[config.mk]
export PLATFORM = asap7
export DESIGN_NAME = multiplier_iter
export DESIGN_NICKNAME = d
export VERILOG_FILES = /design/src/rtl/multiplier_iter_pkg.sv /design/src/rtl/multiplier_iter_pp.sv /design/src/rtl/multiplier_iter.sv
export SDC_FILE = /design/constraint.sdc
export NUM_CORES = 1
export LEC_CHECK = 0
export ABC_AREA = 1
export ABC_CLOCK_PERIOD_IN_PS = 365
export BUFFER_PORTS_ARGS = -buffer_cell BUFx2_ASAP7_75t_R
export CAP_MARGIN = 20
export CORE_MARGIN = 2
export CORE_UTILIZATION = 45
export CORNER = BC
export DETAILED_ROUTE_END_ITERATION = 16
export GPL_TIMING_DRIVEN = 0
export HOLD_SLACK_MARGIN = 5.0
export PLACE_DENSITY_LB_ADDON = 0.1
export SYNTH_ARGS = -nofsm -noshare
export SYNTH_HDL_FRONTEND = slang
export SYNTH_SLANG_ARGS = --single-unit
[constraint.sdc]
# times in ps, capacitances in fF
create_clock -name clk -period 365 [get_ports clk]
set_input_delay 18.25 -clock clk [delete_from_list [all_inputs] [get_ports clk]]
set_output_delay 18.25 -clock clk [all_outputs]
set_load 1 [all_outputs]
[src/rtl/multiplier_iter_pkg.sv]
// Shared state encoding and helpers for the iterative shift-add multiplier.
package multiplier_iter_pkg;

  typedef enum logic [1:0] {
    IDLE = 2'd0,
    BUSY = 2'd1,
    DONE = 2'd2
  } state_e;

  // Widest operand (sign-extended) that abs_w can take a magnitude of.
  localparam int ABS_W = 64;

  function automatic int num_steps(input int operand_w, input int bits_per_cycle);
    return operand_w / bits_per_cycle;
  endfunction

  function automatic logic [ABS_W-1:0] abs_w(input logic [ABS_W-1:0] value);
    logic [ABS_W-1:0] mag;
    if (value[ABS_W-1]) begin
      mag = ~value + 64'd1;
    end else begin
      mag = value;
    end
    return mag;
  endfunction

endpackage

[src/rtl/multiplier_iter_pp.sv]
// One radix-2^k partial product: a_mag times a BITS_PER_CYCLE slice of b, shifted into place.
module multiplier_iter_pp
  import multiplier_iter_pkg::*;
#(
  parameter int OPERAND_W      = 8,
  parameter int BITS_PER_CYCLE = 1,
  parameter int PRODUCT_W      = 2 * OPERAND_W,
  parameter int SHIFT_W        = $clog2(OPERAND_W)
) (
  input  logic [OPERAND_W-1:0]      i_a_mag,
  input  logic [BITS_PER_CYCLE-1:0] i_b_slice,
  input  logic [SHIFT_W-1:0]        i_shift,
  output logic [PRODUCT_W-1:0]      o_pp
);

  logic [PRODUCT_W-1:0] w_step;

  assign w_step = PRODUCT_W'(i_a_mag) * PRODUCT_W'(i_b_slice);
  assign o_pp   = w_step << i_shift;

endmodule

[src/rtl/multiplier_iter.sv]
// Iterative signed/unsigned multiplier behind val/rdy request and response ports.
// Optional MULTIPLIER_ITER_EARLY_TERM_EN finishes as soon as the remaining multiplier bits are zero.
module multiplier_iter
  import multiplier_iter_pkg::*;
#(
  parameter int   OPERAND_W      = 8,
  parameter int   BITS_PER_CYCLE = 1,
  localparam int  PRODUCT_W      = 2 * OPERAND_W
) (
  input  logic                 clk,
  input  logic                 rst,
  input  logic                 req_val,
  input  logic [OPERAND_W-1:0] req_operand_a,
  input  logic [OPERAND_W-1:0] req_operand_b,
  input  logic                 req_signed,
  output logic                 req_rdy,
  output logic                 resp_val,
  output logic [PRODUCT_W-1:0] resp_product,
  input  logic                 resp_rdy
);

  localparam int N       = num_steps(OPERAND_W, BITS_PER_CYCLE);
  localparam int CNT_W   = (N > 1) ? $clog2(N) : 1;
  localparam int SHIFT_W = $clog2(OPERAND_W);

  if (OPERAND_W < 2 || OPERAND_W >= ABS_W) begin : g_bad_operand_w
    $error("multiplier_iter: OPERAND_W out of range");
  end
  if (BITS_PER_CYCLE < 1 || (OPERAND_W % BITS_PER_CYCLE) != 0) begin : g_bad_bpc
    $error("multiplier_iter: BITS_PER_CYCLE must divide OPERAND_W");
  end

  state_e                r_state;
  state_e                w_state_next;
  logic [OPERAND_W-1:0]  r_a_mag;
  logic [OPERAND_W-1:0]  r_b_mag;
  logic                  r_neg;
  logic [PRODUCT_W-1:0]  r_acc;
  logic [CNT_W-1:0]      r_cnt;
  logic [SHIFT_W-1:0]    r_shift;
  logic                  r_resp_val;
  logic [PRODUCT_W-1:0]  r_product;

  logic                  w_accept;
  logic                  w_finish;
  logic                  w_release;
  logic                  w_last;
  logic [ABS_W-1:0]      w_a_ext;
  logic [ABS_W-1:0]      w_b_ext;
  logic [OPERAND_W-1:0]  w_a_abs;
  logic [OPERAND_W-1:0]  w_b_abs;
  logic [PRODUCT_W-1:0]  w_pp;
  logic [PRODUCT_W-1:0]  w_acc_next;
  logic [OPERAND_W-1:0]  w_b_next;
  logic [PRODUCT_W-1:0]  w_result;

  // Unsigned requests zero-extend, so the magnitude helper leaves them untouched.
  assign w_a_ext = {{(ABS_W-OPERAND_W){req_signed & req_operand_a[OPERAND_W-1]}}, req_operand_a};
  assign w_b_ext = {{(ABS_W-OPERAND_W){req_signed & req_operand_b[OPERAND_W-1]}}, req_operand_b};
  assign w_a_abs = OPERAND_W'(abs_w(w_a_ext));
  assign w_b_abs = OPERAND_W'(abs_w(w_b_ext));

  multiplier_iter_pp #(
    .OPERAND_W      (OPERAND_W),
    .BITS_PER_CYCLE (BITS_PER_CYCLE),
    .PRODUCT_W      (PRODUCT_W),
    .SHIFT_W        (SHIFT_W)
  ) u_pp (
    .i_a_mag   (r_a_mag),
    .i_b_slice (r_b_mag[BITS_PER_CYCLE-1:0]),
    .i_shift   (r_shift),
    .o_pp      (w_pp)
  );

  assign w_acc_next = r_acc + w_pp;
  assign w_b_next   = r_b_mag >> BITS_PER_CYCLE;
  assign w_result   = r_neg ? ({PRODUCT_W{1'b0}} - w_acc_next) : w_acc_next;

`ifdef MULTIPLIER_ITER_EARLY_TERM_EN
  assign w_last = (r_cnt == CNT_W'(0)) || (w_b_next == OPERAND_W'(0));
`else
  assign w_last = (r_cnt == CNT_W'(0));
`endif

  assign req_rdy      = (r_state == IDLE);
  assign resp_val     = r_resp_val;
  assign resp_product = r_product;

  // State register
  always_ff @(posedge clk or negedge rst) begin
    if (!rst) begin
      r_state <= IDLE;
    end else begin
      r_state <= w_state_next;
    end
  end

  // Next-state decode and handshake strobes
  always_comb begin
    w_state_next = r_state;
    w_accept     = 1'b0;
    w_finish     = 1'b0;
    w_release    = 1'b0;
    case (r_state)
      IDLE: begin
        if (req_val) begin
          w_accept     = 1'b1;
          w_state_next = BUSY;
        end else begin
          w_state_next = IDLE;
        end
      end
      BUSY: begin
        if (w_last) begin
          w_finish     = 1'b1;
          w_state_next = DONE;
        end else begin
          w_state_next = BUSY;
        end
      end
      DONE: begin
        if (resp_rdy) begin
          w_release    = 1'b1;
          w_state_next = IDLE;
        end else begin
          w_state_next = DONE;
        end
      end
      default: begin
        w_state_next = IDLE;
      end
    endcase
  end

  // Operand capture, shift-add iteration and registered response
  always_ff @(posedge clk or negedge rst) begin
    if (!rst) begin
      r_a_mag    <= '0;
      r_b_mag    <= '0;
      r_neg      <= 1'b0;
      r_acc      <= '0;
      r_cnt      <= '0;
      r_shift    <= '0;
      r_resp_val <= 1'b0;
      r_product  <= '0;
    end else begin
      if (w_accept) begin
        r_a_mag <= w_a_abs;
        r_b_mag <= w_b_abs;
        r_neg   <= req_signed & (req_operand_a[OPERAND_W-1] ^ req_operand_b[OPERAND_W-1]);
        r_acc   <= '0;
        r_cnt   <= CNT_W'(N - 1);
        r_shift <= '0;
      end else if (r_state == BUSY) begin
        r_acc   <= w_acc_next;
        r_b_mag <= w_b_next;
        r_shift <= r_shift + SHIFT_W'(BITS_PER_CYCLE);
        if (!w_last) begin
          r_cnt <= r_cnt - CNT_W'(1);
        end
      end
      if (w_finish) begin
        r_resp_val <= 1'b1;
        r_product  <= w_result;
      end else if (w_release) begin
        r_resp_val <= 1'b0;
      end
    end
  end

endmodule
# == Word level (Yosys, flattened, before mapping) ==
# Cells that the tools add are included.
# word_totals
inputBits,21
output_inout_bits,18
latch_bits,0
memories,0
ram_bits,0
mem_bits_ro,0
ff_bits,58
# op_classes
n_mul,1
shifts,1
reduce_logical,5
bitwise,6
n_lt_le_gt_ge,0
add_sub_neg,6
n_eq_ne,3
n_mux,24
div,0
# op_table
operator,n
two-way mux 16 bit,3
two-way mux 8 bit,4
adder 16 bit,1
"adder 8 x 1 -> 8 bit, second input constant",2
NOT 8 bit,2
<< shifter 9 x 3 -> 16 bit,1
"subtractor 1 x 16 -> 16 bit, first input constant",1
two-way mux 3 bit,5
multiplier 8 x 1 -> 9 bit,1
two-way mux 1 bit,9
one-hot mux 2 bit (3 select lines),1
two-way mux 2 bit,2
nonzero test 2 bit,2
"adder 3 x 1 -> 3 bit, second input constant",1
AND 1 bit,3
zero test 3 bit,1
"subtractor 3 x 1 -> 3 bit, second input constant",1
"equality test 2 x 1 -> 1 bit, second input constant",1
"equality test 2 bit, second input constant",1
zero test 2 bit,1
"!= test 2 bit, second input constant",1
AND reduction 2 bit,1
XOR 1 bit,1

# == Logic depth before layout (Yosys ltp) ==
# Gate-level depths: netlist of run 1.
# depth
word_depth,5
mapped_depth,20
depth_no_buf,19

# == Hierarchy ==
# Synthesis of run 1 repeated with hierarchy kept, for this count alone.
# hier_totals
cells_unflattened,628
hier_area_um2,77.289
# by_module_without_submodules
mod,instances,seq_area_each_um2,area_per_inst_um2,cells_each
multiplier_iter,1,21.987,69.153,555
multiplier_iter_pp,1,0.000,8.136,73

# == Worst setup path before layout of run 1 ==
# OpenSTA, ideal clock, no wires.
# synth_timing
path_kind,flip-flop to flip-flop
startpoint,register r_b_mag[0]
endpoint,"register r_product[13], in the netlist resp_product[13]"
path_stages_with_launch,19
setup_slack_ps,35.2
arrival_time_ps,314.4
period_less_slack_ps,329.8
required_time_ps,349.5
n_path_buf,2
path_cell_list,DFFASRHQNx1 BUFx12f BUFx12f OAI21x1 AOI21x1 INVx1 NAND3x1 AOI21x1 NOR2x1 NAND2x1 NOR2x1 INVx1 OAI21x1 XOR2x2 NOR3x2 NAND2x1 OAI21x1 XOR2x1 OAI21x1
# synth_between
elab_chain_cells,5
# synth_lines
element,line_no,text
start: declaration,multiplier_iter.sv:36,logic [OPERAND_W-1:0] r_b_mag;
start signal: assignment,multiplier_iter.sv:149,r_b_mag <= w_b_abs;
start signal: assignment,multiplier_iter.sv:156,r_b_mag <= w_b_next;
multiplier 8 x 1 -> 9 bit *,multiplier_iter_pp.sv:18,assign w_step = PRODUCT_W'(i_a_mag) * PRODUCT_W'(i_b_slice);
<< shifter 9 x 3 -> 16 bit *,multiplier_iter_pp.sv:19,assign o_pp = w_step << i_shift;
adder 16 bit *,multiplier_iter.sv:75,assign w_acc_next = r_acc + w_pp;
subtractor 1 x 16 -> 16 bit,multiplier_iter.sv:77,assign w_result = r_neg ? ({PRODUCT_W{1'b0}} - w_acc_next) : w_acc_next;
two-way mux 16 bit *,multiplier_iter.sv:77,
end signal: assignment,multiplier_iter.sv:164,r_product <= w_result;
end: declaration,multiplier_iter.sv:42,logic [PRODUCT_W-1:0] r_product;
# Mark *: on every way between the ends. The rest lies on a longest branch, timed or not.
# A chain may end at the register's enable or synchronous reset.

# == Worst setup path after layout of run 1 ==
# layout_timing
startpoint,register r_shift[0]
endpoint,"register r_product[15], in the netlist resp_product[15]"
# layout_between
elab_chain_cells,4
# layout_lines
element,line_no,text
start: declaration,multiplier_iter.sv:40,logic [SHIFT_W-1:0] r_shift;
start signal: assignment,multiplier_iter.sv:157,r_shift <= r_shift + SHIFT_W'(BITS_PER_CYCLE);
<< shifter 9 x 3 -> 16 bit *,multiplier_iter_pp.sv:19,
adder 16 bit *,multiplier_iter.sv:75,
subtractor 1 x 16 -> 16 bit,multiplier_iter.sv:77,
two-way mux 16 bit *,multiplier_iter.sv:77,
# Marked as above.

==> impl_metrics.py, run 1 <==
metrics = {
    "die": {
        "die_w_microns": 17.0,
        "start_util_pct": 46.3,
        "num_rows": 47,
        "dieArea_sq_um": 288,
        "core_region_area_sq_um": 164,
        "io_pins": 39,
        "die_h_microns": 17.0,
    },
    "timing": {
        "drv_slew": 0,
        "hold_violations": 4,
        "holdWs_ps": -1.94,
        "rsz0062_at_grt": "true",
        "fin_worst_skew_ps": 3.22,
        "setup_viol": 0,
        "max_slew_margin_pct": 27.6,
        "period_needed_ps": 357,
        "max_freq_mhz": 2800,
        "finalCritPeriodShare_pct": 97.9,
        "worst_pin_slew_ps": 232,
    },
    "synthesis": {
        "yosysMostFrequentCell": "INVx1",
        "syn_area_sq_um": 75.8,
        "synth_seq_area_share_pct": 29.0,
        "synth-warning-count": 1,
        "synth_top_area_share_pct": 29.0,
        "yosysUniqueCellTypes": 40,
        "synthTopCellsByArea": "DFFASRHQNx1 29%, OAI21x1 7.5%, AOI21x1 7.2%, NOR2x1 7.0%, XOR2x2 6.6%",
        "synthArstFlopShare_pct": 100,
        "ys_seq_elements": 58,
        "synth_common_cells": "95 x INVx1, 61 x NOR2x1, 58 x DFFASRHQNx1, 49 x OAI21x1, 47 x AOI21x1",
        "syn_inst": 587,
        "yosysTopAreaCell": "DFFASRHQNx1",
        "avgSynthCellArea_sq_um": 0.129,
        "synth_flop_cell": "DFFASRHQNx1",
    },
    "cells_and_area": {
        "area_growth_pct": 16.8,
        "final_nets": 750,
        "num-fill-cells": 916,
        "multi_input_area_sq_um": 46.4,
        "drive_gt1_share_pct": 28.6,
        "final_core_util_pct": 54.0,
        "antenna_cells": 0,
        "register_area_sq_um": 22.0,
    },
    "routing": {
        "ant_nets": 0,
        "wl_per_cell_microns": 1.91,
        "viasPerCell": 6.48,
        "first_pass_iters": 4,
        "wl_mm": 1.58,
        "post-route-drc-count": 0,
        "drt_iter0_drc": 143,
        "vias": 5363,
    },
    "worst_setup_path": {
        "timing.critical_path.buf_inv": 3,
        "path_cells": "BUFx12f -> BUFx12f -> OAI21x1 -> NAND3x1 -> NAND2x1 -> NAND2x1 -> XOR2x2 -> NAND2x1 -> NOR2x1 -> INVx1 -> NOR2x1 -> NAND2x1 -> NAND2x1 -> NAND2x1 -> NAND2x1 -> NAND3x1 -> OAI21x1 -> XOR2x1 -> OAI21x1",
        "cpMostUsedCell": "NAND2x1",
        "worstSetupStartpointType": "flop",
        "crit_required_ps": 397,
        "slowest_stage": "DFFASRHQNx1",
        "max_stage_delay_ps": 48,
        "cp_max_fo": 10,
        "critPathKind": "flop to flop",
        "end_kind": "flop",
        "crit_arrival_ps": 389,
        "crit_family": "simple AND/OR/NAND/NOR gates",
    },
    "placed_design": {
        "numPortBuffers": 38,
        "dp_hpwl_mm": 1.26,
        "gp_congestion": 0.597,
    },
    "global_routing": {
        "grt.overflow.total": 0,
        "grt_pass1_wl_mm": 2.52,
        "grtUsageTotal_pct": 6.75,
        "grt_pass1_vias": 5019,
        "grt_max_degree": 59,
    },
    "worst_hold_path": {
        "hp-class": "input pin to asynchronous set/reset pin",
    },
    "clock_network": {
        "clkSinkCount": 58,
        "cts_root_buf": "BUFx4",
        "numCtsBuffers": 9,
        "htree_levels": 3,
        "cts_tree": "built",
        "clk_latency_ps": 47,
        "clk_pin_slew_ps": 16,
        "cts_max_path_buffers": 2,
    },
    "run": {
        "drv_cap": 0,
    },
    "outcome": {
        "outcome": "finished, violations left",
        "violations": "hold timing",
    },
}
## worst reg2reg max path, delay by kind of cell, from the launching register on
family	cells	stage delay (ps)
and+or+nand+nor	11	159
xor gates and xnor gates	2	51
DFF	1	48
buffers and inverters	3	49
AOI/OAI and AO/OA	3	36
## sequential cells by signal, summed over array words and instances (netlist names)
| signal | count |
|---|---|
| r_acc | 16 |
| resp_product | 16 |
| r_a_mag | 8 |
| r_shift | 3 |
| r_b_mag | 8 |
| r_neg | 1 |
| resp_val | 1 |
| r_state | 2 |
| r_cnt | 3 |
## layout make-up
| class | instances | area share (%) |
|---|---|---|
| timing repair buffer | 74 | 6.36 |
| buffer | 21 | 3.11 |
| clock inverter | 3 | 0.297 |
| tie | 58 | 2.87 |
| tap | 94 | 3.10 |
| inverter | 102 | 5.34 |
| sequential | 58 | 24.8 |
| clock buffer | 13 | 1.66 |
| multi-input combinational | 405 | 52.4 |
## stage by stage
step	hold slack, ps	TNS (ps)	setup slack, ps	cells	cell area [sq um]
global placement	37.2	0	7.70	776	83.8
finish	-1.94	0	7.83	828	88.5
detailed placement	37.9	0	5.55	776	83.8
CTS	5.63	0	1.68	812	87.0
floorplan	1.35	0	35.2	644	78.3
global route	5.49	-4.03	-3.93	828	88.5
## worst paths after layout
kind                                       start  slack [ps]  depth (start not counted)                to
worst max-delay path                  r_shift[0]           8                         19  resp_product[15]
max in group asynchronous                    rst         309                          1        r_a_mag[1]
worst min register to register          resp_val          39                          1          resp_val
worst min-delay path                         rst          -2                          1          r_acc[6]
worst max register to register        r_shift[0]           8                         19  resp_product[15]
min in group clk                req_operand_b[3]           7                          4        r_b_mag[3]
## layout by cell type (no fill, tap or decap), drive strengths merged, types with 2 or more instances in the layout
cell type and instances:
OR2 2, NOR2 69, NAND2 53, DFFASRHQN 58
OAI22 7, AO32 15, OR4 2, TIEHI 58
INV 105, XNOR2 10, AOI21 47, OA21 9
AND3 16, OAI21 49, NAND3 20, NOR3 4
AO22 3, BUF 108, AND2 12, AO21 45
XOR2 36, OR5 2
## cells by family (layout without fill, tap and decap cells)
family | Yosys count | after routing | share of synthesized area [%]
flops | 58 | 58 | 29.0
xor+xnor | 46 | 46 | 9.83
compound gates | 177 | 177 | 25.9
simple gates | 181 | 181 | 25.2
buf+inv | 123 | 213 | 9.85
other cells | 1 | 58 | 0.0577
fa+ha+maj | 1 | 1 | 0.173
## what timing repair did
item / in CTS / in global routing
hold buffers: 20 / 0
setup buffers: 0 / 16
setup endpoints to repair: 0 / 6
gates resized for setup: 0 / 3
hold endpoints to repair: 15 / 0
## layer usage
| metal | global-route usage (%) | routed length [microns] | vias up |
|---|---|---|---|
| M5 | 1.94 | 40 | 0 |
| M2 | 14.5 | 612 | 3000 |
| M6 | 0 | 0 | 0 |
| M3 | 14.5 | 835 | 202 |
| M4 | 1.58 | 93 | 31 |
| M7 | 0 | 0 | - |
| M1 | - | - | 2130 |
Power of run 1 is not shown: default switching activity piles up to over one toggle a cycle in this logic, so the estimate is an artifact.
==> inputs of run 2 (changes only) <==
--- a/config.mk
+++ b/config.mk
@@ -9,9 +9,10 @@
 export ABC_CLOCK_PERIOD_IN_PS = 365
 export BUFFER_PORTS_ARGS = -buffer_cell BUFx2_ASAP7_75t_R
 export CAP_MARGIN = 20
-export CORE_MARGIN = 2
+export CORE_MARGIN = 1
 export CORE_UTILIZATION = 45
 export CORNER = BC
+export CTS_CLUSTER_SIZE = 8
 export DETAILED_ROUTE_END_ITERATION = 16
 export GPL_TIMING_DRIVEN = 0
 export HOLD_SLACK_MARGIN = 5.0
==> constraint.sdc (replaced) <==
# times in ps, capacitances in fF
create_clock -name clk -period 365 [get_ports clk]
set_input_delay 0 -clock clk [delete_from_list [all_inputs] [get_ports clk]]
set_output_delay 0 -clock clk [all_outputs]
set_load 1 [all_outputs]
==> run 2 against run 1 <==
  * Sequential cell count unchanged
  * Highest routed layer unchanged
  * Cell count up 3.6%
  * Non-clock buffer count up 30
  * Largest cell class unchanged
  * Global-route usage up 2.1 points
  * The flow now finishes without violations
  * Fmax down 0.91%
==> impl_metrics.py, run 2 (synthesis gave the netlist of run 1 again) <==
metrics = {
    "die": {
        "dieArea_sq_um": 224,
        "die_w_microns": 15.0,
        "die_h_microns": 15.0,
        "core_region_area_sq_um": 164,
        "start_util_pct": 46.3,
        "num_rows": 47,
        "io_pins": 39,
    },
    "cells_and_area": {
        "register_area_sq_um": 22.0,
        "final_cell_mix": "103 x BUFx2, 93 x INVx1, 61 x NOR2x1",
        "drive_gt1_share_pct": 31.5,
        "fin_cells": 858,
        "fin_area_sq_um": 90.8,
        "layout_commonest_cell": "BUFx2",
        "area_growth_pct": 19.9,
        "final_nets": 780,
        "multi_input_area_sq_um": 46.4,
        "antenna_cells": 0,
        "num-fill-cells": 912,
    },
    "routing": {
        "drt-m2-wl_microns": 598,
        "drt_iter0_drc": 104,
        "ant_nets": 0,
        "first_pass_iters": 3,
        "post-route-drc-count": 0,
        "wl_per_cell_microns": 1.80,
        "routed.top_layer": "M5",
        "wl_mm": 1.55,
        "wl_m3_microns": 840,
        "wl_m4_microns": 79,
        "viasPerCell": 6.40,
        "vias": 5489,
    },
    "worst_setup_path": {
        "r2r_cells": 16,
        "cp_max_fo": 9,
        "worstSetupStartpointType": "flop",
        "crit_arrival_ps": 393,
        "end_kind": "flop",
        "cp-endpoint": "resp_product[13]",
        "critPathLaunch": "r_shift[0]",
        "crit_required_ps": 398,
        "critPathKind": "flop to flop",
        "rr_endpoint": "resp_product[13]",
        "rrSetupSlack_ps": 5,
        "regToRegStartpoint": "r_shift[0]",
    },
    "worst_hold_path": {
        "hp-class": "input pin to flop",
    },
    "run": {
        "drv_cap": 0,
    },
    "placed_design": {
        "placedCellCount": 776,
        "numPortBuffers": 38,
        "dp_hpwl_mm": 1.22,
        "gp_congestion": 0.606,
        "placed_area_sq_um": 83.8,
    },
    "clock_network": {
        "cts_tree": "built",
        "clkSinkCount": 58,
        "numCtsBuffers": 9,
        "clk_pin_slew_ps": 15,
        "cts_max_path_buffers": 2,
        "cts_root_buf": "BUFx4",
        "clk_latency_ps": 47,
        "htree_levels": 3,
    },
    "timing": {
        "finalCritPeriodShare_pct": 98.8,
        "worst_pin_slew_ps": 198,
        "setup_viol": 0,
        "hold_violations": 0,
        "max_slew_margin_pct": 38.0,
        "fin_worst_skew_ps": 3.13,
        "drv_slew": 0,
        "max_freq_mhz": 2770,
        "rsz0062_at_grt": "true",
        "period_needed_ps": 360,
    },
    "outcome": {
        "outcome": "finished, final reports clean",
    },
    "global_routing": {
        "grt_max_degree": 52,
        "grt_pass1_wl_mm": 2.56,
        "grtUsageTotal_pct": 8.87,
        "grt.overflow.total": 0,
        "grt_pass1_vias": 5325,
    },
}
## run 2: metrics by stage
stage / setup WS (ps) / setup TNS, ps / hold WS [ps] / util (%)
detailed placement: 4.02 / 0 / 18.9 / 51.2
finish: 4.55 / 0 / 7.37 / 55.5
CTS: 0.893 / 0 / 5.65 / 54.7
floorplan: 35.2 / 0 / -16.9 / -
global placement: 7.55 / 0 / 18.8 / 51.2
global route: -3.26 / -6.83 / 6.44 / 55.5
## run 2: worst min-delay path by stage
stage | start | endpoint | slack (ps) | cells after the start
finish | req_operand_b[6] | r_b_mag[6] | 7 | 5
global route | req_operand_b[6] | r_b_mag[6] | 6 | 5
CTS | req_operand_b[6] | r_b_mag[6] | 6 | 5
detailed placement | req_operand_a[0] | r_a_mag[0] | 19 | 2
global placement | req_operand_a[0] | r_a_mag[0] | 19 | 2
floorplan | rst | r_a_mag[0] | -17 | 0
## run 2: layout make-up
class	count	area share, %
buffer	21	3.03
clock buffer	13	1.78
clock inverter	3	0.273
inverter	102	5.22
multi-input combinational	405	51.1
sequential	58	24.2
tap	94	3.02
tie	58	2.79
timing repair buffer	104	8.60
## run 2: critical path: stages (launching register included)
cell and delay (ps):
DFFASRHQNx1 49, BUFx12f 20, INVx8 11, OAI21x1 13
NAND3x1 26, NAND2x2 16, NAND2x2 14, XOR2x2 30
NOR2x1 17, AOI21x1 19, XOR2x2 28, NAND2x2 17
NOR3x2 20, NAND2x1 14, OAI21x1 11, XOR2x1 22
OAI21x1 10
## run 2: layer usage
layer  track usage (%)  up-vias
M7                   0        -
M6                   0        0
M5                1.87        0
M4                2.03       34
M3                19.9      178
M2                18.9     3085
M1                   -     2192
## run 2: timing repair
item	4_1_cts	5_1_grt
hold buffers	54	0
setup buffers	0	12
endpoints found under the hold margin	56	0
endpoints found under the setup margin	0	6
gates resized for setup	0	4
Power of run 2 is left out for the same reason.
==> inputs of run 3 (changes only) <==
--- a/config.mk
+++ b/config.mk
@@ -7,7 +7,7 @@
 export LEC_CHECK = 0
 export ABC_AREA = 1
 export ABC_CLOCK_PERIOD_IN_PS = 365
-export BUFFER_PORTS_ARGS = -buffer_cell BUFx2_ASAP7_75t_R
+export BUFFER_PORTS_ARGS = -buffer_cell BUFx4_ASAP7_75t_R
 export CAP_MARGIN = 20
 export CORE_MARGIN = 1
 export CORE_UTILIZATION = 45
==> run 3 against run 2 <==
  * Worst hold slack improved by 0.27 ps
  * Register-to-register slack improved by 7 ps
  * Non-clock buffer count increased by 10
  * Setup slack improved by 7.3 ps
  * Cell count increased by 1.2%
  * Global-route usage decreased by 0.19 points
  * Fmax increased by 2.1%
  * Clock-buffer cell count increased by 1
  * Cell area increased by 2.6%
  * First-iteration DRC count increased by 4.8%
  * Highest routed layer unchanged
==> impl_metrics.py, run 3 (synthesis gave the netlist of run 1 again) <==
metrics = {
    "outcome": {
        "outcome": "finished, final reports clean",
    },
    "timing": {
        "drv_slew": 0,
        "setup_slack_ps": 11.8,
        "finalCritPeriodShare_pct": 96.8,
        "period_needed_ps": 353,
        "hold_violations": 0,
        "fin_worst_skew_ps": 3.02,
        "worst_pin_slew_ps": 216,
        "max_freq_mhz": 2830,
        "setup_tns_ps": 0,
        "setup_viol": 0,
        "max_slew_margin_pct": 32.4,
        "rsz0062_at_grt": "false",
    },
    "worst_hold_path": {
        "hp-class": "input pin to flop",
    },
    "placed_design": {
        "numPortBuffers": 38,
        "gp_congestion": 0.591,
        "placed_area_sq_um": 84.9,
        "dp_hpwl_mm": 1.21,
        "dpl_worst_slack_ps": 5.88,
    },
    "die": {
        "die_h_microns": 15.0,
        "core_region_area_sq_um": 164,
        "die_w_microns": 15.0,
        "io_pins": 39,
        "num_rows": 47,
        "dieArea_sq_um": 224,
        "start_util_pct": 46.3,
    },
    "cells_and_area": {
        "layout_commonest_cell": "INVx1",
        "num-fill-cells": 871,
        "final_cell_mix": "93 x INVx1, 60 x NOR2x1, 59 x BUFx2",
        "area_growth_pct": 23.0,
        "final_core_util_pct": 56.9,
        "fin_area_sq_um": 93.2,
        "antenna_cells": 0,
        "final_nets": 790,
        "drive_gt1_share_pct": 32.6,
    },
    "worst_setup_path": {
        "crit_family": "simple AND/OR/NAND/NOR gates",
        "critPathKind": "flop to flop",
        "worstSetupStartpointType": "flop",
        "cpMostUsedCell": "NAND2x1",
        "end_kind": "flop",
        "slowest_stage": "DFFASRHQNx1",
        "crit_arrival_ps": 386,
        "cp_max_fo": 10,
        "timing.critical_path.buf_inv": 4,
        "crit_required_ps": 397,
        "path_cells": "BUFx4f -> INVx2 -> BUFx6f -> AND5x1 -> NOR2x1 -> NAND2x1 -> NOR2x1 -> INVx1 -> NOR2x1 -> NAND2x1 -> NAND2x1 -> NAND2x1 -> NAND2x1 -> NAND3x1 -> OAI21x1 -> XOR2x1 -> OAI21x1",
        "max_stage_delay_ps": 42,
    },
    "clock_network": {
        "numCtsBuffers": 9,
        "cts_root_buf": "BUFx4",
        "cts_tree": "built",
        "cts_max_path_buffers": 2,
        "clk_pin_slew_ps": 16,
        "clkSinkCount": 58,
        "clk_latency_ps": 47,
        "htree_levels": 3,
    },
    "routing": {
        "wl_m3_microns": 823,
        "wl_mm": 1.54,
        "drt_iter0_drc": 109,
        "routed.top_layer": "M5",
        "vias": 5529,
        "first_pass_iters": 4,
        "ant_nets": 0,
        "post-route-drc-count": 0,
        "wl_m4_microns": 76,
        "drt-m2-wl_microns": 600,
        "viasPerCell": 6.37,
        "wl_per_cell_microns": 1.77,
    },
    "global_routing": {
        "grt_pass1_wl_mm": 2.52,
        "grt.overflow.total": 0,
        "grt_max_degree": 59,
        "grtUsageTotal_pct": 8.68,
        "grt_pass1_vias": 5214,
    },
    "run": {
        "drv_cap": 0,
    },
}
run 3: changes by cell type in the layout (fill, tap and decap cells not counted), sizes merged:
cell,delta
INV,-1
BUF,+11
run 3: what timing repair did:
action / in CTS / in global routing
setup buffers: 0 / 29
setup endpoints to repair: 0 / 6
endpoints found under the hold margin: 77 / 0
gates resized for setup: 0 / 8
hold buffers: 47 / 0
run 3: layout make-up:
class | count | area [sq um] | area share [%]
buffer | 21 | 2.81 | 3.02
clock buffer | 14 | 1.81 | 1.94
clock inverter | 2 | 0.190 | 0.203
inverter | 102 | 4.74 | 5.08
multi-input combinational | 405 | 46.5 | 49.8
sequential | 58 | 22.0 | 23.6
tap | 94 | 2.74 | 2.94
tie | 58 | 2.54 | 2.72
timing repair buffer | 114 | 9.96 | 10.7
run 3: metrics by stage:
stage	std cells	hold slack (ps)
4_1_cts	839	5.47
3_3_place_gp	776	22.6
2_1_floorplan	644	-16.9
6_report	868	7.64
5_1_grt	868	6.19
3_5_place_dp	776	21.7
run 3: per-layer routing:
metal | track usage, % | up-vias
M7 | 0 | -
M6 | 0 | 0
M5 | 2.16 | 0
M4 | 2.31 | 35
M3 | 18.9 | 202
M2 | 18.6 | 3080
M1 | - | 2212
run 3: path summary, 6_finish.rpt:
path	from	to	depth (start not counted)	slack [ps]
worst max-delay path	r_shift[2]	resp_product[15]	17	12
worst min-delay path	req_operand_a[2]	r_a_mag[2]	5	8
worst max register to register	r_shift[2]	resp_product[15]	17	12
worst min register to register	r_b_mag[1]	r_b_mag[1]	1	39
max in group asynchronous	rst	r_a_mag[1]	3	302
min in group asynchronous	rst	r_acc[6]	3	10
run 3: worst reg2reg max path, stage by stage, from the launching register on:
cell and delay (ps):
DFFASRHQNx1 42, BUFx4f 21, INVx2 22, BUFx6f 23
AND5x1 43, NOR2x1 25, NAND2x1 22, NOR2x1 16
INVx1 10, NOR2x1 9, NAND2x1 17, NAND2x1 10
NAND2x1 11, NAND2x1 11, NAND3x1 15, OAI21x1 10
XOR2x1 22, OAI21x1 10
Power of run 3 is left out for the same reason.
